File: config.mk
export PLATFORM = asap7
export DESIGN_NAME = scan_link_tx_flat
export DESIGN_NICKNAME = d
export VERILOG_FILES = /design/src/rtl/scan_link_pkg.sv /design/src/rtl/scan_link_tx_if.sv /design/src/rtl/scan_link_interval_timer.sv /design/src/rtl/scan_link_tx.sv /design/src/flat_wrapper.sv
export SDC_FILE = /design/constraint.sdc
export NUM_CORES = 1
export LEC_CHECK = 0
export BUFFER_PORTS_ARGS = -buffer_cell BUFx2_ASAP7_75t_R
export CORE_UTILIZATION = 55
export CORNER = TC
export CTS_BUF_LIST = BUFx4_ASAP7_75t_R
export CTS_CLUSTER_SIZE = 28
export DETAILED_ROUTE_END_ITERATION = 7
export HOLD_SLACK_MARGIN = 5.0
export PLACE_DENSITY = 0.79
export SKIP_CTS_REPAIR_TIMING = 1
export SYNTH_ARGS = -nofsm -noshare
export SYNTH_HDL_FRONTEND = slang
export SYNTH_HIERARCHICAL = 1
export SYNTH_MINIMUM_KEEP_SIZE = 0
export SYNTH_SLANG_ARGS = --single-unit
export TNS_END_PERCENT = 20
File: constraint.sdc
# times in ps, capacitances in fF
create_clock -name CLK_IN -period 995 [get_ports CLK_IN]
set_clock_uncertainty 15 [all_clocks]
set_input_delay 248.75 -clock CLK_IN [delete_from_list [all_inputs] [get_ports CLK_IN]]
set_output_delay 248.75 -clock CLK_IN [all_outputs]
set_load 0.5 [all_outputs]
File: src/rtl/scan_link_pkg.sv
// Shared types and constants for the edge-timed scan link (transmitter and receiver).
package scan_link_pkg;

    typedef enum logic [2:0] {
        IDLE,
        SYNC,
        START,
        BIT_A,
        BIT_B,
        SCAN_WAIT,
        SCAN,
        DONE
    } state_e;

    localparam int NUM_SYNC_EDGES = 3;
    localparam int META_BITS      = 4;
    localparam int TIMER_W        = 16;
    localparam int META_IDX_W     = $clog2(META_BITS);
    localparam int SYNC_CNT_W     = $clog2(NUM_SYNC_EDGES + 1);

    // The interval timer counts down to zero, so an N-cycle gap loads N-1.
    function automatic logic [TIMER_W-1:0] reload_of(input int unsigned interval);
        return TIMER_W'(interval - 1);
    endfunction

endpackage

File: src/rtl/scan_link_tx_if.sv
// Host-side bundle for scan_link_tx: request/metadata inputs, link line and status outputs.
interface scan_link_tx_if;
    import scan_link_pkg::*;

    // start is a one-cycle request, accepted only while busy is low; abort wins over start.
    logic                 start;
    logic                 abort;
    logic [META_BITS-1:0] meta;
    logic [7:0]           scan_edges;
    logic                 DATA_OUT;
    logic                 edge_strobe;
    logic                 scan_pos;
    logic                 busy;
    logic                 done;
    state_e               state_dbg;

    modport master (
        output start, abort, meta, scan_edges,
        input  DATA_OUT, edge_strobe, scan_pos, busy, done, state_dbg
    );

    modport slave (
        input  start, abort, meta, scan_edges,
        output DATA_OUT, edge_strobe, scan_pos, busy, done, state_dbg
    );

endinterface

File: src/rtl/scan_link_interval_timer.sv
// Down-counting interval timer; expire_o pulses while enabled and the count sits at zero.
module scan_link_interval_timer
    import scan_link_pkg::*;
(
    input  logic               clk_i,
    input  logic               rst_ni,
    input  logic               load_i,
    input  logic [TIMER_W-1:0] load_val_i,
    input  logic               en_i,
    output logic               expire_o
);

    logic [TIMER_W-1:0] count_q;
    logic [TIMER_W-1:0] count_d;

    always_comb begin
        count_d = count_q;
        if (load_i) begin
            count_d = load_val_i;
        end else if (en_i && (count_q != '0)) begin
            count_d = count_q - 1'b1;
        end
    end

    always_ff @(posedge clk_i or negedge rst_ni) begin
        if (!rst_ni) begin
            count_q <= '0;
        end else begin
            count_q <= count_d;
        end
    end

    assign expire_o = en_i && (count_q == '0);

endmodule

File: src/rtl/scan_link_tx.sv
// Edge-timed scan link transmitter: sync edges, start edge, ratio-coded metadata, scan edge train.
// Build option SCAN_LINK_TX_TOGGLE_EN: edges toggle the DATA_OUT level instead of pulsing it.
module scan_link_tx
    import scan_link_pkg::*;
#(
    parameter int unsigned SYNC_GAP  = 64,
    parameter int unsigned BIT_SHORT = 4,
    parameter int unsigned BIT_LONG  = 12,
    parameter int unsigned SCAN_GAP  = 32,
    parameter int unsigned SCAN_HALF = 100
) (
    input logic           CLK_IN,
    input logic           rst,
    scan_link_tx_if.slave bus
);

    state_e                  state_q;
    logic [META_BITS-1:0]    meta_q;
    logic [7:0]              scan_n_q;
    logic [7:0]              scan_cnt_q;
    logic [SYNC_CNT_W-1:0]   sync_cnt_q;
    logic [META_IDX_W-1:0]   idx_q;
    logic [META_IDX_W-1:0]   idx_nxt;
    logic                    data_q;
    logic                    strobe_q;
    logic                    scan_pos_q;
    logic                    busy_q;
    logic                    done_q;

    logic                    expire;
    logic                    fire;
    logic                    tmr_en;
    logic                    tmr_load;
    logic [TIMER_W-1:0]      tmr_val;
    logic [TIMER_W-1:0]      reload_d;

    // First half of a bit is long for a 1, second half is the complement.
    function automatic logic [TIMER_W-1:0] bit_reload(input logic bit_val, input logic first_half);
        logic use_long;
        use_long = first_half ? bit_val : ~bit_val;
        return use_long ? reload_of(BIT_LONG) : reload_of(BIT_SHORT);
    endfunction

    assign idx_nxt = idx_q + 1'b1;

    // fire marks the cycle before an edge; the timer reloads with the interval that follows it.
    always_comb begin
        fire     = 1'b0;
        reload_d = '0;
        case (state_q)
            IDLE: begin
                fire     = bus.start;
                reload_d = reload_of(SYNC_GAP);
            end
            SYNC: begin
                fire     = expire;
                reload_d = reload_of(SYNC_GAP);
            end
            START: begin
                fire     = expire;
                reload_d = bit_reload(meta_q[0], 1'b1);
            end
            BIT_A: begin
                fire     = expire;
                reload_d = bit_reload(meta_q[idx_q], 1'b0);
            end
            BIT_B: begin
                fire     = expire;
                reload_d = (idx_q == META_IDX_W'(META_BITS - 1)) ? reload_of(SCAN_GAP)
                                                                  : bit_reload(meta_q[idx_nxt], 1'b1);
            end
            SCAN_WAIT: begin
                fire     = expire && (scan_n_q != '0);
                reload_d = reload_of(SCAN_HALF);
            end
            SCAN: begin
                fire     = expire && (scan_cnt_q != scan_n_q);
                reload_d = reload_of(SCAN_HALF);
            end
            default: begin
                fire     = 1'b0;
                reload_d = '0;
            end
        endcase
        if (bus.abort) begin
            fire = 1'b0;
        end
    end

    assign tmr_en   = (state_q != IDLE) && (state_q != DONE);
    assign tmr_load = fire || bus.abort;
    assign tmr_val  = fire ? reload_d : '0;

    scan_link_interval_timer u_timer (
        .clk_i      (CLK_IN),
        .rst_ni     (rst),
        .load_i     (tmr_load),
        .load_val_i (tmr_val),
        .en_i       (tmr_en),
        .expire_o   (expire)
    );

    always_ff @(posedge CLK_IN or negedge rst) begin
        if (!rst) begin
            state_q    <= IDLE;
            meta_q     <= '0;
            scan_n_q   <= '0;
            scan_cnt_q <= '0;
            sync_cnt_q <= '0;
            idx_q      <= '0;
            data_q     <= 1'b0;
            strobe_q   <= 1'b0;
            scan_pos_q <= 1'b0;
            busy_q     <= 1'b0;
            done_q     <= 1'b0;
        end else begin
            strobe_q <= fire;
`ifdef SCAN_LINK_TX_TOGGLE_EN
            data_q   <= data_q ^ fire;
`else
            data_q   <= fire;
`endif
            done_q   <= 1'b0;
            if (bus.abort && (state_q != IDLE)) begin
                state_q    <= IDLE;
                busy_q     <= 1'b0;
                scan_pos_q <= 1'b0;
                data_q     <= 1'b0;
            end else begin
                case (state_q)
                    IDLE: begin
                        if (fire) begin
                            meta_q     <= bus.meta;
                            scan_n_q   <= bus.scan_edges;
                            scan_cnt_q <= '0;
                            sync_cnt_q <= SYNC_CNT_W'(1);
                            idx_q      <= '0;
                            busy_q     <= 1'b1;
                            state_q    <= SYNC;
                        end
                    end
                    SYNC: begin
                        if (fire) begin
                            sync_cnt_q <= sync_cnt_q + 1'b1;
                            if (sync_cnt_q == SYNC_CNT_W'(NUM_SYNC_EDGES - 1)) begin
                                state_q <= START;
                            end
                        end
                    end
                    START: begin
                        if (fire) begin
                            idx_q   <= '0;
                            state_q <= BIT_A;
                        end
                    end
                    BIT_A: begin
                        if (fire) begin
                            state_q <= BIT_B;
                        end
                    end
                    BIT_B: begin
                        if (fire) begin
                            if (idx_q == META_IDX_W'(META_BITS - 1)) begin
                                state_q <= SCAN_WAIT;
                            end else begin
                                idx_q   <= idx_nxt;
                                state_q <= BIT_A;
                            end
                        end
                    end
                    SCAN_WAIT: begin
                        if (scan_n_q == '0) begin
                            state_q    <= DONE;
                            done_q     <= 1'b1;
                            busy_q     <= 1'b0;
                            scan_pos_q <= 1'b0;
                            data_q     <= 1'b0;
                        end else if (fire) begin
                            scan_cnt_q <= 8'd1;
                            scan_pos_q <= 1'b1;
                            state_q    <= SCAN;
                        end
                    end
                    SCAN: begin
                        if (scan_cnt_q == scan_n_q) begin
                            state_q    <= DONE;
                            done_q     <= 1'b1;
                            busy_q     <= 1'b0;
                            scan_pos_q <= 1'b0;
                            data_q     <= 1'b0;
                        end else if (fire) begin
                            scan_cnt_q <= scan_cnt_q + 1'b1;
                            scan_pos_q <= ~scan_pos_q;
                        end
                    end
                    DONE: begin
                        state_q <= IDLE;
                    end
                    default: begin
                        state_q <= IDLE;
                    end
                endcase
            end
        end
    end

    assign bus.DATA_OUT    = data_q;
    assign bus.edge_strobe = strobe_q;
    assign bus.scan_pos    = scan_pos_q;
    assign bus.busy        = busy_q;
    assign bus.done        = done_q;
    assign bus.state_dbg   = state_q;

endmodule
File: src/flat_wrapper.sv
// flat-port wrapper written by rule: the top's interface ports become plain ports
module scan_link_tx_flat import scan_link_pkg::*;
#(
    parameter int unsigned SYNC_GAP  = 64,
    parameter int unsigned BIT_SHORT = 4,
    parameter int unsigned BIT_LONG  = 12,
    parameter int unsigned SCAN_GAP  = 32,
    parameter int unsigned SCAN_HALF = 100
)
  (CLK_IN, rst, bus_start, bus_abort, bus_meta, bus_scan_edges, bus_DATA_OUT, bus_edge_strobe, bus_scan_pos, bus_busy, bus_done, bus_state_dbg);
  scan_link_tx_if bus_i ();
  input logic CLK_IN;
  input logic rst;
  input wire logic [$bits(bus_i.start)-1:0] bus_start;
  input wire logic [$bits(bus_i.abort)-1:0] bus_abort;
  input wire logic [$bits(bus_i.meta)-1:0] bus_meta;
  input wire logic [$bits(bus_i.scan_edges)-1:0] bus_scan_edges;
  output wire logic [$bits(bus_i.DATA_OUT)-1:0] bus_DATA_OUT;
  output wire logic [$bits(bus_i.edge_strobe)-1:0] bus_edge_strobe;
  output wire logic [$bits(bus_i.scan_pos)-1:0] bus_scan_pos;
  output wire logic [$bits(bus_i.busy)-1:0] bus_busy;
  output wire logic [$bits(bus_i.done)-1:0] bus_done;
  output wire logic [$bits(bus_i.state_dbg)-1:0] bus_state_dbg;
  assign bus_i.start = bus_start;
  assign bus_i.abort = bus_abort;
  assign bus_i.meta = bus_meta;
  assign bus_i.scan_edges = bus_scan_edges;
  assign bus_DATA_OUT = bus_i.DATA_OUT;
  assign bus_edge_strobe = bus_i.edge_strobe;
  assign bus_scan_pos = bus_i.scan_pos;
  assign bus_busy = bus_i.busy;
  assign bus_done = bus_i.done;
  assign bus_state_dbg = bus_i.state_dbg;
  scan_link_tx #(.SYNC_GAP(SYNC_GAP), .BIT_SHORT(BIT_SHORT), .BIT_LONG(BIT_LONG), .SCAN_GAP(SCAN_GAP), .SCAN_HALF(SCAN_HALF)) u_core (.CLK_IN(CLK_IN), .rst(rst), .bus(bus_i));
endmodule
File: asap7_excerpts/config.mk
# Excerpt of asap7/config.mk
# A value set with ?= is a default, which the design's own settings replace.
export DONT_USE_CELLS          = *x1p*_ASAP7* *xp*_ASAP7*
export DONT_USE_CELLS          += SDF* ICG*
export IO_PLACER_H             ?= M4
export IO_PLACER_V             ?= M5
export MIN_ROUTING_LAYER       ?= M2
export MIN_CLK_ROUTING_LAYER   ?= M4
export MAX_ROUTING_LAYER       ?= M7
File: asap7_excerpts/tech.lef
# Excerpt of asap7/lef/asap7_tech_1x_201209.lef
LAYER M2
  TYPE ROUTING ;
  DIRECTION HORIZONTAL ;
  WIDTH 0.018 ;
  PITCH 0.045 0.036 ;
END M2
LAYER M3
  TYPE ROUTING ;
  DIRECTION VERTICAL ;
  PITCH 0.036 ;
  WIDTH 0.018 ;
END M3
LAYER M4
  TYPE ROUTING ;
  DIRECTION HORIZONTAL ;
  PITCH 0.048 ;
  WIDTH 0.024 ;
END M4
LAYER M5
  TYPE ROUTING ;
  DIRECTION VERTICAL ;
  PITCH 0.048 ;
  WIDTH 0.024 ;
END M5
LAYER M6
  TYPE ROUTING ;
  DIRECTION HORIZONTAL ;
  PITCH 0.064 ;
  WIDTH 0.032 ;
END M6
LAYER M7
  TYPE ROUTING ;
  DIRECTION VERTICAL ;
  PITCH 0.064 ;
  WIDTH 0.032 ;
  TYPE ROUTING ;
  DIRECTION VERTICAL ;
END M7
# Excerpt of asap7/lef/asap7sc7p5t_28_R_1x_220121a.lef
SITE asap7sc7p5t
  CLASS CORE ;
  SIZE 0.054 BY 0.270 ;
END asap7sc7p5t
File: asap7_excerpts/setRC.tcl
# Excerpt of asap7/setRC.tcl
# Resistance in kohm and capacitance in fF, per um of wire. Final timing uses extracted values instead.
set_layer_rc -layer M2 -resistance 4.62311E-02 -capacitance 1.84542E-01
set_layer_rc -layer M3 -resistance 3.63251E-02 -capacitance 1.53955E-01
set_layer_rc -layer M4 -resistance 2.03083E-02 -capacitance 1.89434E-01
set_layer_rc -layer M5 -resistance 1.93005E-02 -capacitance 1.71593E-01
set_layer_rc -layer M6 -resistance 1.18619E-02 -capacitance 1.76146E-01
set_layer_rc -layer M7 -resistance 1.25311E-02 -capacitance 1.47030E-01
set_wire_rc -signal -resistance 3.23151E-02 -capacitance 1.73323E-01
set_wire_rc -clock -resistance 5.13971E-02 -capacitance 1.44549E-01
File: asap7_excerpts/cells.lib
/* Parts of the Liberty data used for synthesis and timing (excerpt, values as in the source).
   Cells: for some kinds of gate, the type with the most total area after synthesis of the first
   run. Some cells of the worst setup path after synthesis of the first run are included. Delay
   tables are given for some arcs of that path, cut to the rows and columns near its slews and
   loads. Of an arc's conditions, only those that set its delay on the path are kept. All files have
   the units and conditions of the first. Other cells, attributes and tables are omitted. */
/* asap7/lib/NLDM/asap7sc7p5t_AO_RVT_TT_nldm_211120.lib.gz */
library (asap7sc7p5t_AO_RVT_TT_nldm_211120) {
  delay_model : table_lookup;
  capacitive_load_unit (1,ff);
  leakage_power_unit : "1pW";
  time_unit : "1ps";
  voltage_unit : "1V";
  nom_temperature : 25;
  nom_voltage : 0.7;
  operating_conditions (PVT_0P7V_25C) {
    process : 1;
    temperature : 25;
    voltage : 0.7;
  }
  lu_table_template (delay_template_7x7_x1) {
    variable_1 : input_net_transition;
    variable_2 : total_output_net_capacitance;
  }
  cell (AO21x1_ASAP7_75t_R) {
    area : 0.08748;
    leakage_power () {
      value : 121.333;
    }
    pin (Y) {
      direction : output;
      function : "(A1 * A2) + (B)";
      max_capacitance : 46.08;
    }
    pin (A1) {
      direction : input;
      capacitance : 0.556025;
    }
    pin (A2) {
      direction : input;
      capacitance : 0.57002;
    }
    pin (B) {
      direction : input;
      capacitance : 0.570737;
    }
  }
  cell (AO21x2_ASAP7_75t_R) {
    area : 0.10206;
    pin (Y) {
      direction : output;
      function : "(A1 * A2) + (B)";
      max_capacitance : 92.16;
      timing () {
        related_pin : "B";
        timing_sense : positive_unate;
        timing_type : combinational;
        when : "(!A1 * A2)";
        cell_rise (delay_template_7x7_x1) {
          index_1 ("10, 20, 40");
          index_2 ("1.44, 2.88");
          values ( \
            "17.4474, 20.7418", \
            "20.6927, 23.9607", \
            "25.7721, 29.0122" \
          );
        }
      }
    }
    pin (A1) {
      direction : input;
      capacitance : 0.556339;
    }
    pin (A2) {
      direction : input;
      capacitance : 0.5718;
    }
    pin (B) {
      direction : input;
      capacitance : 0.572446;
    }
  }
}
/* asap7/lib/NLDM/asap7sc7p5t_INVBUF_RVT_TT_nldm_220122.lib.gz */
library (asap7sc7p5t_INVBUF_RVT_TT_nldm_211120) {
  lu_table_template (delay_template_7x7_x1) {
    variable_1 : input_net_transition;
    variable_2 : total_output_net_capacitance;
  }
  cell (INVx1_ASAP7_75t_R) {
    area : 0.04374;
    pin (Y) {
      direction : output;
      function : "!A";
      max_capacitance : 46.08;
      timing () {
        related_pin : "A";
        timing_sense : negative_unate;
        timing_type : combinational;
        cell_rise (delay_template_7x7_x1) {
          index_1 ("5, 10, 20");
          index_2 ("0.72, 1.44, 2.88");
          values ( \
            "6.90715, 9.84125, 15.5755", \
            "8.69936, 11.6159, 17.3129", \
            "11.5932, 15.2686, 21.1646" \
          );
        }
      }
    }
    pin (A) {
      direction : input;
      capacitance : 0.619928;
    }
  }
}
/* asap7/lib/NLDM/asap7sc7p5t_OA_RVT_TT_nldm_211120.lib.gz */
library (asap7sc7p5t_OA_RVT_TT_nldm_211120) {
  lu_table_template (delay_template_7x7_x1) {
    variable_1 : input_net_transition;
    variable_2 : total_output_net_capacitance;
  }
  cell (OA211x2_ASAP7_75t_R) {
    area : 0.11664;
    pin (Y) {
      direction : output;
      function : "(A1 * B * C) + (A2 * B * C)";
      max_capacitance : 92.16;
      timing () {
        related_pin : "C";
        timing_sense : positive_unate;
        timing_type : combinational;
        when : "(A1 * A2 * B)";
        cell_fall (delay_template_7x7_x1) {
          index_1 ("20, 40");
          index_2 ("1.44, 2.88");
          values ( \
            "42.104, 46.1781", \
            "49.774, 53.8421" \
          );
        }
      }
    }
    pin (A1) {
      direction : input;
      capacitance : 0.488092;
    }
    pin (A2) {
      direction : input;
      capacitance : 0.516908;
    }
    pin (B) {
      direction : input;
      capacitance : 0.393812;
    }
    pin (C) {
      direction : input;
      capacitance : 0.404454;
    }
  }
  cell (OA21x2_ASAP7_75t_R) {
    area : 0.10206;
    pin (Y) {
      direction : output;
      function : "(A1 * B) + (A2 * B)";
      max_capacitance : 92.16;
      timing () {
        related_pin : "A1";
        timing_sense : positive_unate;
        timing_type : combinational;
        cell_rise (delay_template_7x7_x1) {
          index_1 ("5, 10");
          index_2 ("1.44, 2.88");
          values ( \
            "21.0349, 24.7127", \
            "22.5516, 26.2269" \
          );
        }
      }
    }
    pin (A1) {
      direction : input;
      capacitance : 0.554684;
    }
    pin (A2) {
      direction : input;
      capacitance : 0.584891;
    }
    pin (B) {
      direction : input;
      capacitance : 0.572654;
    }
  }
}
/* asap7/lib/NLDM/asap7sc7p5t_SEQ_RVT_TT_nldm_220123.lib */
library (asap7sc7p5t_SEQ_RVT_TT_nldm_220123) {
  cell (DFFASRHQNx1_ASAP7_75t_R) {
    area : 0.37908;
    leakage_power () {
      value : 288.555;
    }
    pin (QN) {
      direction : output;
      function : "IQN";
      max_capacitance : 46.08;
    }
    pin (CLK) {
      direction : input;
      capacitance : 0.462899;
    }
    pin (D) {
      direction : input;
      capacitance : 0.561679;
    }
    pin (RESETN) {
      direction : input;
      capacitance : 0.73979;
    }
    pin (SETN) {
      direction : input;
      capacitance : 1.07945;
    }
    ff (IQN,IQNN) {
      clear : "!SETN";
      clocked_on : "CLK";
      next_state : "!D";
      preset : "!RESETN";
    }
  }
}
/* asap7/lib/NLDM/asap7sc7p5t_SIMPLE_RVT_TT_nldm_211120.lib.gz */
library (asap7sc7p5t_SIMPLE_RVT_TT_nldm_211120) {
  lu_table_template (delay_template_7x7_x1) {
    variable_1 : input_net_transition;
    variable_2 : total_output_net_capacitance;
  }
  cell (AND4x1_ASAP7_75t_R) {
    area : 0.10206;
    pin (Y) {
      direction : output;
      function : "(A * B * C * D)";
      max_capacitance : 46.08;
      timing () {
        related_pin : "B";
        timing_sense : positive_unate;
        timing_type : combinational;
        cell_rise (delay_template_7x7_x1) {
          index_1 ("10, 20");
          index_2 ("0.72, 1.44");
          values ( \
            "29.0644, 33.2194", \
            "31.2459, 35.3909" \
          );
        }
      }
    }
    pin (A) {
      direction : input;
      capacitance : 0.59462;
    }
    pin (B) {
      direction : input;
      capacitance : 0.552521;
    }
    pin (C) {
      direction : input;
      capacitance : 0.549304;
    }
    pin (D) {
      direction : input;
      capacitance : 0.567779;
    }
  }
  cell (AND4x2_ASAP7_75t_R) {
    area : 0.11664;
    pin (Y) {
      direction : output;
      function : "(A * B * C * D)";
      max_capacitance : 92.16;
      timing () {
        related_pin : "C";
        timing_sense : positive_unate;
        timing_type : combinational;
        cell_rise (delay_template_7x7_x1) {
          index_1 ("5, 10");
          index_2 ("1.44, 2.88, 5.76");
          values ( \
            "35.3745, 40.118, 47.7964", \
            "36.4583, 41.1861, 48.8631" \
          );
        }
      }
    }
    pin (A) {
      direction : input;
      capacitance : 0.594102;
    }
    pin (B) {
      direction : input;
      capacitance : 0.551155;
    }
    pin (C) {
      direction : input;
      capacitance : 0.548683;
    }
    pin (D) {
      direction : input;
      capacitance : 0.565816;
    }
  }
  cell (NAND2x1_ASAP7_75t_R) {
    area : 0.08748;
    leakage_power () {
      value : 91.2355;
    }
    pin (Y) {
      direction : output;
      function : "(!A) + (!B)";
      max_capacitance : 46.08;
      timing () {
        related_pin : "B";
        timing_sense : negative_unate;
        timing_type : combinational;
        cell_fall (delay_template_7x7_x1) {
          index_1 ("10, 20, 40");
          index_2 ("2.88, 5.76");
          values ( \
            "14.4145, 22.6994", \
            "17.7457, 25.9856", \
            "23.1671, 32.7547" \
          );
        }
      }
    }
    pin (A) {
      direction : input;
      capacitance : 0.990183;
    }
    pin (B) {
      direction : input;
      capacitance : 0.990331;
    }
  }
  cell (XOR2x2_ASAP7_75t_R) {
    area : 0.16038;
    leakage_power () {
      value : 239.295;
    }
    pin (Y) {
      direction : output;
      function : "(A * !B) + (!A * B)";
      max_capacitance : 92.16;
    }
    pin (A) {
      direction : input;
      capacitance : 0.920837;
    }
    pin (B) {
      direction : input;
      capacitance : 0.972031;
    }
  }
}
### Word-level counts from Yosys, hierarchy flattened

Index checks and enable logic that the tools add are counted.

* reduce and logical (&&, ||, !) cells: 30
* order comparisons: 2
* equal/unequal tests: 31
* bitwise gates (word level): 2
* multiplexer cells: 57
* $add $sub $neg: 4

Operators with widths (number)
* $pmux 16 s5: 1
* $mux 16: 4
* $mux 8: 5
* $mux 3: 11
* $ne 3x1->1 const B: 8
* $pmux 3 s8: 1
* $pmux 8 s3: 1
* $mux 1: 17
* $logic_not 16->1: 1
* $reduce_bool 16->1: 1
* $sub 16x1->16 const B: 1
* $eq 3x3->1 const B: 4
* $mux 4: 3
* $ne 2x1->1 const B: 6
* $mux 2: 5
* $reduce_bool 3->1: 3
* $add 8x1->8 const B: 1
* $eq 8x8->1: 1
* $logic_not 8->1: 1
* $ne 4x1->1 const B: 2
* $ne 8x8->1: 1
* $pmux 2 s2: 2
* $reduce_and 4->1: 2
* $reduce_and 8->1: 1
* 23 further kinds: 43

* register bits: 48
* word-level logic and storage cells: 138
* output and inout bits: 8

### Logic depth before layout (Yosys ltp)

Gate-level depths: netlist of the first run.

* word-level depth: 10
* mapped depth: 11

### Hierarchy

Netlist of the first run, hierarchy kept.

Modules (own cells, without submodules)
* scan_link_tx: instances 1, area an instance 30.151 um^2, cells an instance 216, seq. area each 11.751 um^2
* scan_link_interval_timer: instances 1, area an instance 15.003 um^2, cells an instance 106, seq. area each 6.065 um^2

### Worst setup path before layout of the first run

No wires, ideal clock.

* path kind: in2reg
* start: input port bus_start
* end: register u_core.state_q[0] (netlist: u_core/bus.state_dbg[0])
* path slack: 526.6 ps
* stages on the path: 7
* library setup time: 18.8 ps
* arrival: 434.6 ps
* required time: 961.2 ps
* cells stage by stage: AND4x2 -> NAND2x1 -> OA211x2 -> INVx1 -> OA21x2 -> AND4x1 -> AO21x2

* word-level cells in the longest chain between the ends: 4

Ends and longest elaborated chain
* start: declaration: RTL line flat_wrapper.sv:14 `input wire logic [$bits(bus_i.start)-1:0] bus_start;`
* $pmux 1 s4 *: RTL line scan_link_tx.sv:50 `case (state_q)`
* $mux 1 *: RTL line scan_link_tx.sv:85 `if (bus.abort) begin`
* $ne 4x1->1 (no line) or $ne 3x1->1 (tied branches)
* $reduce_and 8->1 (no line) *
* end signal: assignment: RTL line scan_link_tx.sv:105 `state_q <= IDLE;`
* end signal: assignment: RTL line scan_link_tx.sv:125 `state_q <= IDLE;`
* end signal: assignment: RTL line scan_link_tx.sv:139 `state_q <= SYNC;`
* end: declaration: RTL line scan_link_tx.sv:17 `state_e state_q;`

Mark *: on every way between the ends. The rest lies on a longest branch, timed or not.
A chain may end at the register's enable or synchronous reset.

### Final worst setup path of the first run

* start: register u_core.state_q[0] (netlist: u_core/bus.state_dbg[0])
* end: register u_core.u_timer.count_q[3]

* word-level cells in the longest chain between the ends: 8

Ends and longest elaborated chain
* $ne 3x3->1 or $reduce_bool 3->1 (tied branches): RTL line scan_link_tx.sv:90 `assign tmr_en = (state_q != IDLE) && (state_q != DONE);`
* $logic_and 1x1->1 *: RTL line scan_link_tx.sv:90
* net u_core.tmr_en: RTL line scan_link_tx.sv:32 `logic tmr_en;`
* $logic_and 1x1->1 *: RTL line scan_link_interval_timer.sv:33 `assign expire_o = en_i && (count_q == '0);`
* net u_core.expire: RTL line scan_link_tx.sv:30 `logic expire;`
* $logic_and 1x1->1, on equally long branches: RTL line scan_link_tx.sv:73, scan_link_tx.sv:77
* $pmux 1 s4 *: RTL line scan_link_tx.sv:50
* $mux 1 *: RTL line scan_link_tx.sv:85
* $logic_or 1x1->1 *: RTL line scan_link_tx.sv:91 `assign tmr_load = fire || bus.abort;`
* net u_core.tmr_load: RTL line scan_link_tx.sv:33 `logic tmr_load;`
* $mux 16 or $reduce_bool 2->1 (tied branches)
* end signal: assignment: RTL line scan_link_interval_timer.sv:29 `count_q <= count_d;`
* end: declaration: RTL line scan_link_interval_timer.sv:13 `logic [TIMER_W-1:0] count_q;`

The timed path passes the listed nets; every way through them passes the cells marked *.

### The excerpt's cells in the synthesized netlist of the first run

Cells by type
* DFFASRHQNx1: number 47, area of all instances 17.817 um^2
* AO21x1: number 33, area of all instances 2.887 um^2
* NAND2x1: number 22, area of all instances 1.925 um^2
* XOR2x2: number 11, area of all instances 1.764 um^2
* OA21x2: number 15, area of all instances 1.531 um^2
* INVx1: number 29, area of all instances 1.268 um^2
* OA211x2: number 10, area of all instances 1.166 um^2
* AND4x2: number 9, area of all instances 1.050 um^2
* AND4x1: number 8, area of all instances 0.816 um^2
* AO21x2: number 4, area of all instances 0.408 um^2
* types not in the excerpt (32): number 134, area of all instances 14.522 um^2
* total: number 322, area of all instances 45.154 um^2

### Worst setup path after synthesis of the first run, arc by arc

No wires, ideal clock.

* path kind: in2reg
* arrival at the input port: 248.8 ps

Arcs
* AND4x2: timing arc C to Y, edges rise to rise, input slew 0.0 ps, fanout 6, load 4.03 fF, cell delay 42.1 ps, output arrival 290.9 ps
* NAND2x1: timing arc B to Y, edges rise to fall, input slew 28.5 ps, fanout 5, load 3.11 fF, cell delay 20.7 ps, output arrival 311.6 ps
* OA211x2: timing arc C to Y, edges fall to fall, input slew 26.5 ps, fanout 1, load 0.62 fF, cell delay 42.3 ps, output arrival 353.9 ps
* INVx1: timing arc A to Y, edges fall to rise, input slew 12.8 ps, fanout 1, load 0.55 fF, cell delay 8.8 ps, output arrival 362.6 ps
* OA21x2: timing arc A1 to Y, edges rise to rise, input slew 9.2 ps, fanout 4, load 2.65 fF, cell delay 25.4 ps, output arrival 388.0 ps
* AND4x1: timing arc B to Y, edges rise to rise, input slew 17.3 ps, fanout 1, load 0.57 fF, cell delay 29.8 ps, output arrival 417.8 ps
* AO21x2: timing arc B to Y, edges rise to rise, input slew 14.1 ps, fanout 1, load 0.56 fF, cell delay 16.8 ps, output arrival 434.6 ps

* arrival: 434.6 ps
* required time: 961.2 ps
* path slack: 526.6 ps

==> metrics, run 1 <==
CTS tree built; post-route clock period utilization 50.2%; RSZ-0062 raised after global routing false; CP Capture Type flip-flop; static leakage 33.5 nW; crit-path cells OR2x2 -> OA21x2 -> AND4x1 -> OA211x2 -> OR4x2 -> INVx1 -> AND3x1 -> AO21x1; final hold viol count 0; Slowest cell on crit path DFFASRHQNx1; yosys warns 34; Die Ht 11.1 um; DRT Wirelength 745 um; vias in the first global route 2,827; DRC 0; GP Congestion 0.545; Worst Tran Pin Value 201 ps; Final setup viols 0; Post-Syn Area per Cell 0.140 um2; first-pass GRT wire length 1250 um; # diodes 0; commonest cells after routing, fill and taps aside DFFASRHQNx1 (47), TIEHIx1 (47), AO21x1 (33); Seq cells post-synth 47; CTS sink count 47; Post-synth ARST share 100%; row count 33; Final nets 408; Initial Utilization 56.2%; First-pass DRT Iterations 4; GR Overflow Total 0; Hold WC Path Type flip-flop to flip-flop; Area growth syn-to-layout 11.5%; min cycle time layout 499 ps; total CTS buffers 5; Port Buf Inserts 23; die width 11.1 um; Crit Path Category flip-flop to flip-flop; post-route ant nets 0; Worst Path Buf+Inv 1; DP Wirelength 553 um; Post-Syn Instances 322; via count 3,028; core footprint 80.4 um2; All-Layer GR Usage 7.62%; pin count of the biggest net entering global routing 48; sequential share of the synthesized area 39.5%; Final Util 62.7%; WP data arrival 526 ps; share of post-route cells with drive strength above 1 31.8%; critical path fanouts, max 17; status finished clean; H-tree levels 2; initial drt markers 68; Post-synth top flop DFFASRHQNx1; clock slew at reported path FFs 29 ps; Rel. slew slack 37.3%; MaxCap Viol Count 0; PwrDens 6050 mW/mm2; CP top delay family simple AND/OR/NAND/NOR gates; IO Count 24; Worst-Skew Late Latency 59 ps; Required @ worst endpoint 1022 ps; post-synth cell types 42; peak ir drop on the vdd network 1.44 mV; Fmax 2.00 GHz; Max Slew Vio Count 0; Root Driver BUFx4; Vias per Instance 6.60; Max stage delay on crit path 111 ps; startpoint types flip-flop; final setup TNS 0 ps; Syn Std Cell Area 45.2 um2; die area 122 um2; routed len/inst 1.62 um; Longest Clk Path Bufs 2
[sequential cells by signal, summed over array words and instances, names as in the netlist]
signal and cells:
u_core/bus.scan_pos 1, u_core/idx_q 2, u_core/scan_cnt_q 8, u_core/bus.busy 1
u_core/sync_cnt_q 2, u_core/u_timer/count_q 16, u_core/bus.DATA_OUT 1, u_core/meta_q 4
u_core/scan_n_q 8, u_core/bus.done 1, u_core/bus.state_dbg 3
[through the flow]
stage                     total power [mW]  cell area, um2  worst slack (ps)  instances  hold slack (ps)
after floorplan                      0.263            47.5               527        375             44.0
after global placement               0.273            49.6               477        451             46.5
after detailed placement             0.275            49.6               470        451             47.5
after CTS                            0.304            50.3               499        459             47.2
after global routing                 0.316            50.3               485        459             52.4
final                                0.304            50.3               496        459             46.8
[area by class of cell]
type | count | area [um2]
Fill cell | 412 | 30.0
Clock buffer | 5 | 0.510
Tie cell | 56 | 2.45
Timing Repair Buffer | 23 | 1.68
Tap cell | 66 | 1.92
Inverter | 32 | 1.49
Multi-Input combinational cell | 227 | 24.2
Sequential cell | 47 | 17.8
Clock inverter | 3 | 0.233
[where the power goes]
part           internal (mW)  switching (mW)  leakage [nW]
sequential            0.0844          0.0330          7.79
combinational         0.0865          0.0705          24.9
clock                 0.0104          0.0194         0.853
[synthesized netlist by cell type, types with 2 or more instances]
cell type    count  area [um2]
DFFASRHQNx1     47        17.8
AO21x1          33        2.89
INVx1           29        1.27
NAND2x1         22        1.92
OR3x1           18        1.57
NOR2x1          17        1.49
AND2x2          15        1.31
OA21x2          15        1.53
AND3x1          12        1.05
XOR2x2          11        1.76
OA211x2         10        1.17
OAI21x1         10        1.17
AND4x2           9        1.05
AND4x1           8       0.816
BUFx2            7       0.510
XNOR2x2          6       0.962
OR2x2            5       0.437
OR4x2            5       0.583
AO21x2           4       0.408
AOI21x1          4       0.467
BUFx6f           4       0.583
NAND3x1          3       0.481
OA22x2           3       0.437
OAI22x1          3       0.437
AND2x4           2       0.292
AO22x1           2       0.262
NAND2x2          2       0.292
TIEHIx1          2      0.0875
[worst reg2reg max path: stages, from the launching register on]
cell and delay, ps:
DFFASRHQNx1 111, OR2x2 46, OA21x2 37, AND4x1 29, OA211x2 43, OR4x2 70
INVx1 72, AND3x1 44, AO21x1 17
[per-layer routing]
layer | vias to the layer above | routed length [um] | GRT usage (%)
M5 | 0 | 13 | 1.64
M4 | 14 | 61 | 2.27
M7 | - | 0 | 0
M1 | 1183 | - | -
M3 | 149 | 376 | 15.4
M6 | 0 | 0 | 0
M2 | 1682 | 293 | 17.9
[final timing paths]
path | endpoint | start | slack (ps) | cells past startpoint
setup / recovery | u_core/u_timer/count_q[3] | u_core/bus.state_dbg[0] | 496 | 8
hold / removal | u_core/sync_cnt_q[0] | u_core/sync_cnt_q[0] | 47 | 1
setup reg to reg | u_core/u_timer/count_q[3] | u_core/bus.state_dbg[0] | 496 | 8
hold reg to reg | u_core/sync_cnt_q[0] | u_core/sync_cnt_q[0] | 47 | 1
max in group asynchronous | u_core/scan_cnt_q[0] | rst | 715 | 1
min in group asynchronous | u_core/idx_q[1] | rst | 212 | 1
[logic make-up after synthesis]
logic type	share of synthesized area [%]
and+or+nand+nor	26.6
AOI/OAI and AO/OA	20.3
DFF	39.5
buffers and inverters	6.55
xor gates and xnor gates	6.81
other	0.291
Note: power is estimated with default switching activity, not from simulation.
==> inputs of run 2 (changes only) <==
--- a/config.mk
+++ b/config.mk
@@ -12,7 +12,7 @@
 export CTS_CLUSTER_SIZE = 28
 export DETAILED_ROUTE_END_ITERATION = 7
 export HOLD_SLACK_MARGIN = 5.0
-export PLACE_DENSITY = 0.79
+export PLACE_DENSITY = 0.81
 export SKIP_CTS_REPAIR_TIMING = 1
 export SYNTH_ARGS = -nofsm -noshare
 export SYNTH_HDL_FRONTEND = slang
==> constraint.sdc (replaced) <==
# times in ps, capacitances in fF
create_clock -name CLK_IN -period 430 [get_ports CLK_IN]
set_clock_uncertainty 15 [all_clocks]
set_input_delay 107.5 -clock CLK_IN [delete_from_list [all_inputs] [get_ports CLK_IN]]
set_output_delay 107.5 -clock CLK_IN [all_outputs]
set_load 0.5 [all_outputs]
==> run 2 against run 1 <==
Net effect: clock power grew 110%; combinational power grew 150%; non-clock buffer count grew 7; sequential power grew 120%; final cell count grew 1.3%; routed wire length grew 2.8%; hold slack gained 0.34 ps; first-iteration DRC count shrank 24%; sequential share of layout area shrank 0.35 points; die area is the same; largest cell class unchanged.
==> metrics, run 2 (synthesis results as in run 1) <==
Max stage delay on crit path 79 ps (-32 ps); total power 0.709 mW (+130%); hold slack 47.2 ps (+0.338 ps); CP top delay family simple AND/OR/NAND/NOR gates; Biggest register u_core/u_timer/count_q; startpoint types flip-flop; share of post-route cells with drive strength above 1 32.8% (+1.0 points); FILL cells 434 (+5.3%); first-pass GRT wire length 1290 um (+3.2%); FF-to-FF End u_core/u_timer/count_q[4]; setup ws final 22.0 ps (-474 ps); RSZ-0062 raised after global routing false; min-delay src u_core/sync_cnt_q[0]; placed inst area 50.2 um2 (+1.2%); Final setup viols 0 (unchanged); GR Overflow Total 0 (unchanged); Crit Path Category flip-flop to flip-flop; initial drt markers 52 (-24%); Area growth syn-to-layout 12.6%; Initial Utilization 56.2% (unchanged); DRT Wirelength 766 um (+2.8%); R2R depth 8 (unchanged); WP data arrival 434 ps (-93 ps); Top Registers u_core/u_timer/count_q x16, u_core/scan_cnt_q x8, u_core/scan_n_q x8; Worst R2R Setup Slack 22 ps (-474 ps); routed len/inst 1.65 um (+1.5%); IO Count 24 (unchanged); Rel. slew slack 33.7% (-3.6 points); row count 33 (unchanged); Die Ht 11.1 um (unchanged); min cycle time layout 408 ps (-91.2 ps); clock slew at reported path FFs 28 ps (about the same); DP Worst Slack 31.8 ps (-438 ps); H-tree levels 2 (unchanged); status finished clean; Worst Path Buf+Inv 2 (+1); DRC 0 (unchanged); hold path depth 1 (unchanged); post-route clock period utilization 94.9% (+45 points); via count 3,102 (+2.4%); CP Capture Type flip-flop; DP Wirelength 574 um (+3.9%); Hold WC Path Type flip-flop to flip-flop; CTS sink count 47 (unchanged); DR WL M4 54 um (-11%); Required @ worst endpoint 456 ps (-566 ps); DR WL M3 412 um (+9.6%); Final Util 63.3% (+0.62 points); CTS tree built; Worst-Skew Late Latency 58 ps (about the same); wire length on M2 287 um (-2.0%); post-route ant nets 0 (unchanged); Vias per Instance 6.67 (+1.1%); end of the worst hold path u_core/sync_cnt_q[0]; PwrDens 13,900 mW/mm2 (+130%); GP Congestion 0.532 (-2.3%); vias in the first global route 2,931 (+3.7%); WP depth 8 (unchanged); pin count of the biggest net entering global routing 48 (unchanged); design area 50.8 um2 (+0.98%); Largest register FFs 16 (unchanged); R2R Path Start u_core/bus.state_dbg[1]; Longest Clk Path Bufs 2 (unchanged); total CTS buffers 5 (unchanged); crit-path cells OR2x2 -> OA21x2 -> AND4x1 -> OA211x2 -> OR4x2 -> INVx1 -> BUFx3 -> AO21x2; All-Layer GR Usage 7.88% (+0.26 points); Root Driver BUFx4; final setup TNS 0 ps (unchanged); Final nets 415 (+1.7%); cell count after placement 458 (+1.6%); MaxCap Viol Count 0 (unchanged); First-pass DRT Iterations 4 (unchanged); Port Buf Inserts 23 (unchanged); critical path fanouts, max 13 (-4); final hold viol count 0 (unchanged); peak ir drop on the vdd network 3.83 mV (+170%); die width 11.1 um (unchanged); Fmax 2.45 GHz (+22%); Slowest cell on crit path DFFASRHQNx1; die area 122 um2 (unchanged); static leakage 34.3 nW (+2.3%); Worst Tran Pin Value 212 ps (+11.6 ps); core footprint 80.4 um2 (unchanged); # diodes 0 (unchanged); commonest cells after routing, fill and taps aside DFFASRHQNx1 (47), TIEHIx1 (47), AO21x1 (33); Max Slew Vio Count 0 (unchanged); final std cells w/o fill 465 (+1.3%)
[run 2: changes by cell type in the layout (fill, tap and decap cells not counted)]
cell / delta
BUFx3: +7
INVx2: +1
INVx4: -2
[run 2: worst max-delay path by stage]
stage	from	endpoint	slack (ps)
floorplan	u_core/bus.state_dbg[0]	u_core/u_timer/count_q[10]	1
detailed placement	u_core/bus.state_dbg[1]	u_core/u_timer/count_q[4]	32
global route	u_core/bus.state_dbg[1]	u_core/u_timer/count_q[4]	12
global placement	u_core/u_timer/count_q[7]	u_core/scan_cnt_q[5]	34
finish	u_core/bus.state_dbg[1]	u_core/u_timer/count_q[4]	22
CTS	u_core/bus.state_dbg[1]	u_core/u_timer/count_q[4]	26
[run 2: worst reg2reg max path, stage by stage (launching register included)]
cell and delay [ps]:
DFFASRHQNx1 79, OR2x2 37, OA21x2 37, AND4x1 27, OA211x2 42, OR4x2 48, INVx1 49, BUFx3 37
AO21x2 21
[run 2: area by class of cell]
cell class	count	area [um2]	share of cell area, %
tap	66	1.92	3.79
sequential	47	17.8	35.0
multi-input combinational	227	24.2	47.7
inverter	32	1.49	2.93
tie	56	2.45	4.82
timing repair buffer	30	2.29	4.50
clock inverter	2	0.117	0.229
clock buffer	5	0.510	1.00
[run 2: metal layers]
| metal | vias to the layer above | global-route usage (%) | part of all wire [%] |
|---|---|---|---|
| M1 | 1197 | - | - |
| M7 | - | 0 | 0 |
| M3 | 157 | 17.8 | 54 |
| M6 | 0 | 0 | 0 |
| M5 | 0 | 1.33 | 1.6 |
| M2 | 1730 | 17.3 | 37 |
| M4 | 18 | 1.61 | 7.0 |
[run 2: power breakdown]
group / total, mW / switching (mW) / internal (mW) / leakage (nW)
clock network: 0.0630 / 0.0405 / 0.0225 / 0.699
logic: 0.387 / 0.179 / 0.208 / 25.8
registers: 0.259 / 0.0635 / 0.195 / 7.79
total: 0.709 / 0.283 / 0.426 / 34.3
==> inputs of run 3 (changes only) <==
--- a/config.mk
+++ b/config.mk
@@ -13,7 +13,9 @@
 export DETAILED_ROUTE_END_ITERATION = 7
 export HOLD_SLACK_MARGIN = 5.0
 export PLACE_DENSITY = 0.81
+export RECOVER_POWER = 50
 export SKIP_CTS_REPAIR_TIMING = 1
+export SKIP_LAST_GASP = 1
 export SYNTH_ARGS = -nofsm -noshare
 export SYNTH_HDL_FRONTEND = slang
 export SYNTH_HIERARCHICAL = 1
==> run 3 against run 2 <==
Net effect: via count fell by 0.61%; clock-buffer cell count did not move; final cell count did not move; sequential share of layout area barely moved; flip-flop and latch count did not move; final area barely moved; register-to-register slack got worse by 2 ps; fmax fell by 0.42%; worst setup slack got worse by 1.7 ps; routed wire length fell by 0.39%; critical path depth did not move; critical path type unchanged; critical endpoint unchanged; largest cell class unchanged.
==> metrics, run 3 (synthesis results as in run 1) <==
Die Ht 11.1 um (unchanged); vias in the first global route 2,931 (unchanged); Worst Tran Pin Value 213 ps (+0.856 ps); die area 122 um2 (unchanged); Max Slew Vio Count 0 (unchanged); DR WL M4 54 um (unchanged); crit path launch u_core/bus.state_dbg[2]; Crit Path Category flip-flop to flip-flop; core footprint 80.4 um2 (unchanged); Root Driver BUFx4; Hold WC Path Type flip-flop to flip-flop; crit path capture u_core/u_timer/count_q[4]; Top Registers u_core/u_timer/count_q x16, u_core/scan_cnt_q x8, u_core/scan_n_q x8; All-Layer GR Usage 7.88% (unchanged); initial drt markers 59 (+13%); PwrDens 13,900 mW/mm2 (about the same); cell count after placement 458 (unchanged); crit-path cells BUFx2 -> INVx3 -> AND3x4 -> OA211x2 -> OR4x2 -> INVx1 -> BUFx3 -> AO21x2; R2R depth 8 (unchanged); Final setup viols 0 (unchanged); CTS tree built; MaxCap Viol Count 0 (unchanged); Biggest register u_core/u_timer/count_q; Largest register FFs 16 (unchanged); DRC 0 (unchanged); R2R Path Start u_core/bus.state_dbg[2]; share of post-route cells with drive strength above 1 32.6% (-0.25 points); wire length on M2 286 um (-0.35%); peak ir drop on the vdd network 3.83 mV (about the same); FF-to-FF End u_core/u_timer/count_q[4]; final std cells w/o fill 465 (unchanged); CP Capture Type flip-flop; total CTS buffers 5 (unchanged); Worst-Skew Late Latency 58 ps (about the same); Port Buf Inserts 23 (unchanged); final setup TNS 0 ps (unchanged); Top Layer Used M5; Area growth syn-to-layout 12.5% (about the same); Final nets 415 (unchanged); Rel. slew slack 33.4% (-0.27 points); # diodes 0 (unchanged); CTS sink count 47 (unchanged); H-tree levels 2 (unchanged); GR Overflow Total 0 (unchanged); status finished clean; row count 33 (unchanged); Vias per Instance 6.63 (-0.61%); DRT Wirelength 763 um (-0.39%); clock slew at reported path FFs 28 ps (about the same); GP Congestion 0.532 (unchanged); static leakage 34.2 nW (-0.28%); via count 3,083 (-0.61%); Slowest cell on crit path DFFASRHQNx1; WP depth 8 (unchanged); IO Count 24 (unchanged); post-route ant nets 0 (unchanged); critical path fanouts, max 13 (unchanged); routed len/inst 1.64 um (-0.39%); Longest Clk Path Bufs 2 (unchanged); min cycle time layout 410 ps (+1.74 ps); DP Wirelength 574 um (unchanged); CP top delay family buffers and inverters; Worst R2R Setup Slack 20 ps (-2 ps); commonest cells after routing, fill and taps aside DFFASRHQNx1 (47), TIEHIx1 (47), AO21x1 (33); WP data arrival 435 ps (+2 ps); die width 11.1 um (unchanged); DR WL M3 411 um (-0.24%); final hold viol count 0 (unchanged); Required @ worst endpoint 456 ps (about the same); post-route clock period utilization 95.3% (+0.40 points); Worst Path Buf+Inv 4 (+2); Initial Utilization 56.2% (unchanged); Max stage delay on crit path 81 ps (+2 ps); RSZ-0062 raised after global routing false; First-pass DRT Iterations 4 (unchanged); Fmax 2.44 GHz (-0.42%); startpoint types flip-flop; FILL cells 433 (-0.23%); first-pass GRT wire length 1290 um (unchanged); pin count of the biggest net entering global routing 48 (unchanged)
-- run 3: cell count changes in the layout (fill, tap and decap cells not counted) --
cell and change:
AND4x1 +1, AND4x2 -1, BUFx2 +1, BUFx3 -1
-- run 3: power breakdown --
| group | leakage, nW | total [mW] | switching [mW] | internal [mW] |
|---|---|---|---|---|
| clock | 0.699 | 0.0630 | 0.0406 | 0.0225 |
| combinational | 25.7 | 0.386 | 0.179 | 0.208 |
| sequential | 7.79 | 0.259 | 0.0634 | 0.195 |
-- run 3: worst reg2reg max path, stage by stage (launching register included) --
cell and delay (ps):
DFFASRHQNx1 81, BUFx2 45, INVx3 22, AND3x4 33
OA211x2 42, OR4x2 48, INVx1 49, BUFx3 37
AO21x2 21
-- run 3: worst min path at each step --
stage	start	endpoint	slack (ps)	cells after the start
after floorplan	u_core/sync_cnt_q[0]	u_core/sync_cnt_q[0]	44	1
after global placement	u_core/sync_cnt_q[0]	u_core/sync_cnt_q[0]	46	1
after detailed placement	u_core/sync_cnt_q[0]	u_core/sync_cnt_q[0]	48	1
after CTS	u_core/sync_cnt_q[0]	u_core/sync_cnt_q[0]	47	1
after global routing	u_core/sync_cnt_q[0]	u_core/sync_cnt_q[0]	48	1
final	u_core/sync_cnt_q[0]	u_core/sync_cnt_q[0]	47	1
-- run 3: final cells by class --
class                      count  area (um2)  share of cell area (%)
multi-input combinational    227        24.2                    47.7
tie                           56        2.45                    4.82
clock inverter                 2       0.117                   0.230
sequential                    47        17.8                    35.1
tap                           66        1.92                    3.79
clock buffer                   5       0.510                    1.00
timing repair buffer          30        2.27                    4.48
inverter                      32        1.49                    2.93
-- run 3: through the flow --
step / worst slack [ps] / hold WS (ps) / area (um2) / utilization, % / total power [mW]
2_1_floorplan: 1.41 / 44.0 / 47.5 / - / 0.608
3_3_place_gp: 34.3 / 46.1 / 50.2 / 62.5 / 0.642
3_5_place_dp: 31.8 / 48.1 / 50.2 / 62.5 / 0.648
4_1_cts: 26.2 / 47.3 / 50.8 / 63.3 / 0.708
5_1_grt: 8.47 / 48.5 / 50.8 / 63.2 / 0.735
6_report: 20.3 / 47.2 / 50.8 / 63.2 / 0.708
-- run 3: layer usage --
layer / global-route usage, % / up-vias
M4: 1.61 / 14
M5: 1.33 / 0
M6: 0 / 0
M7: 0 / -
M1: - / 1197
M2: 17.3 / 1716
M3: 17.8 / 156
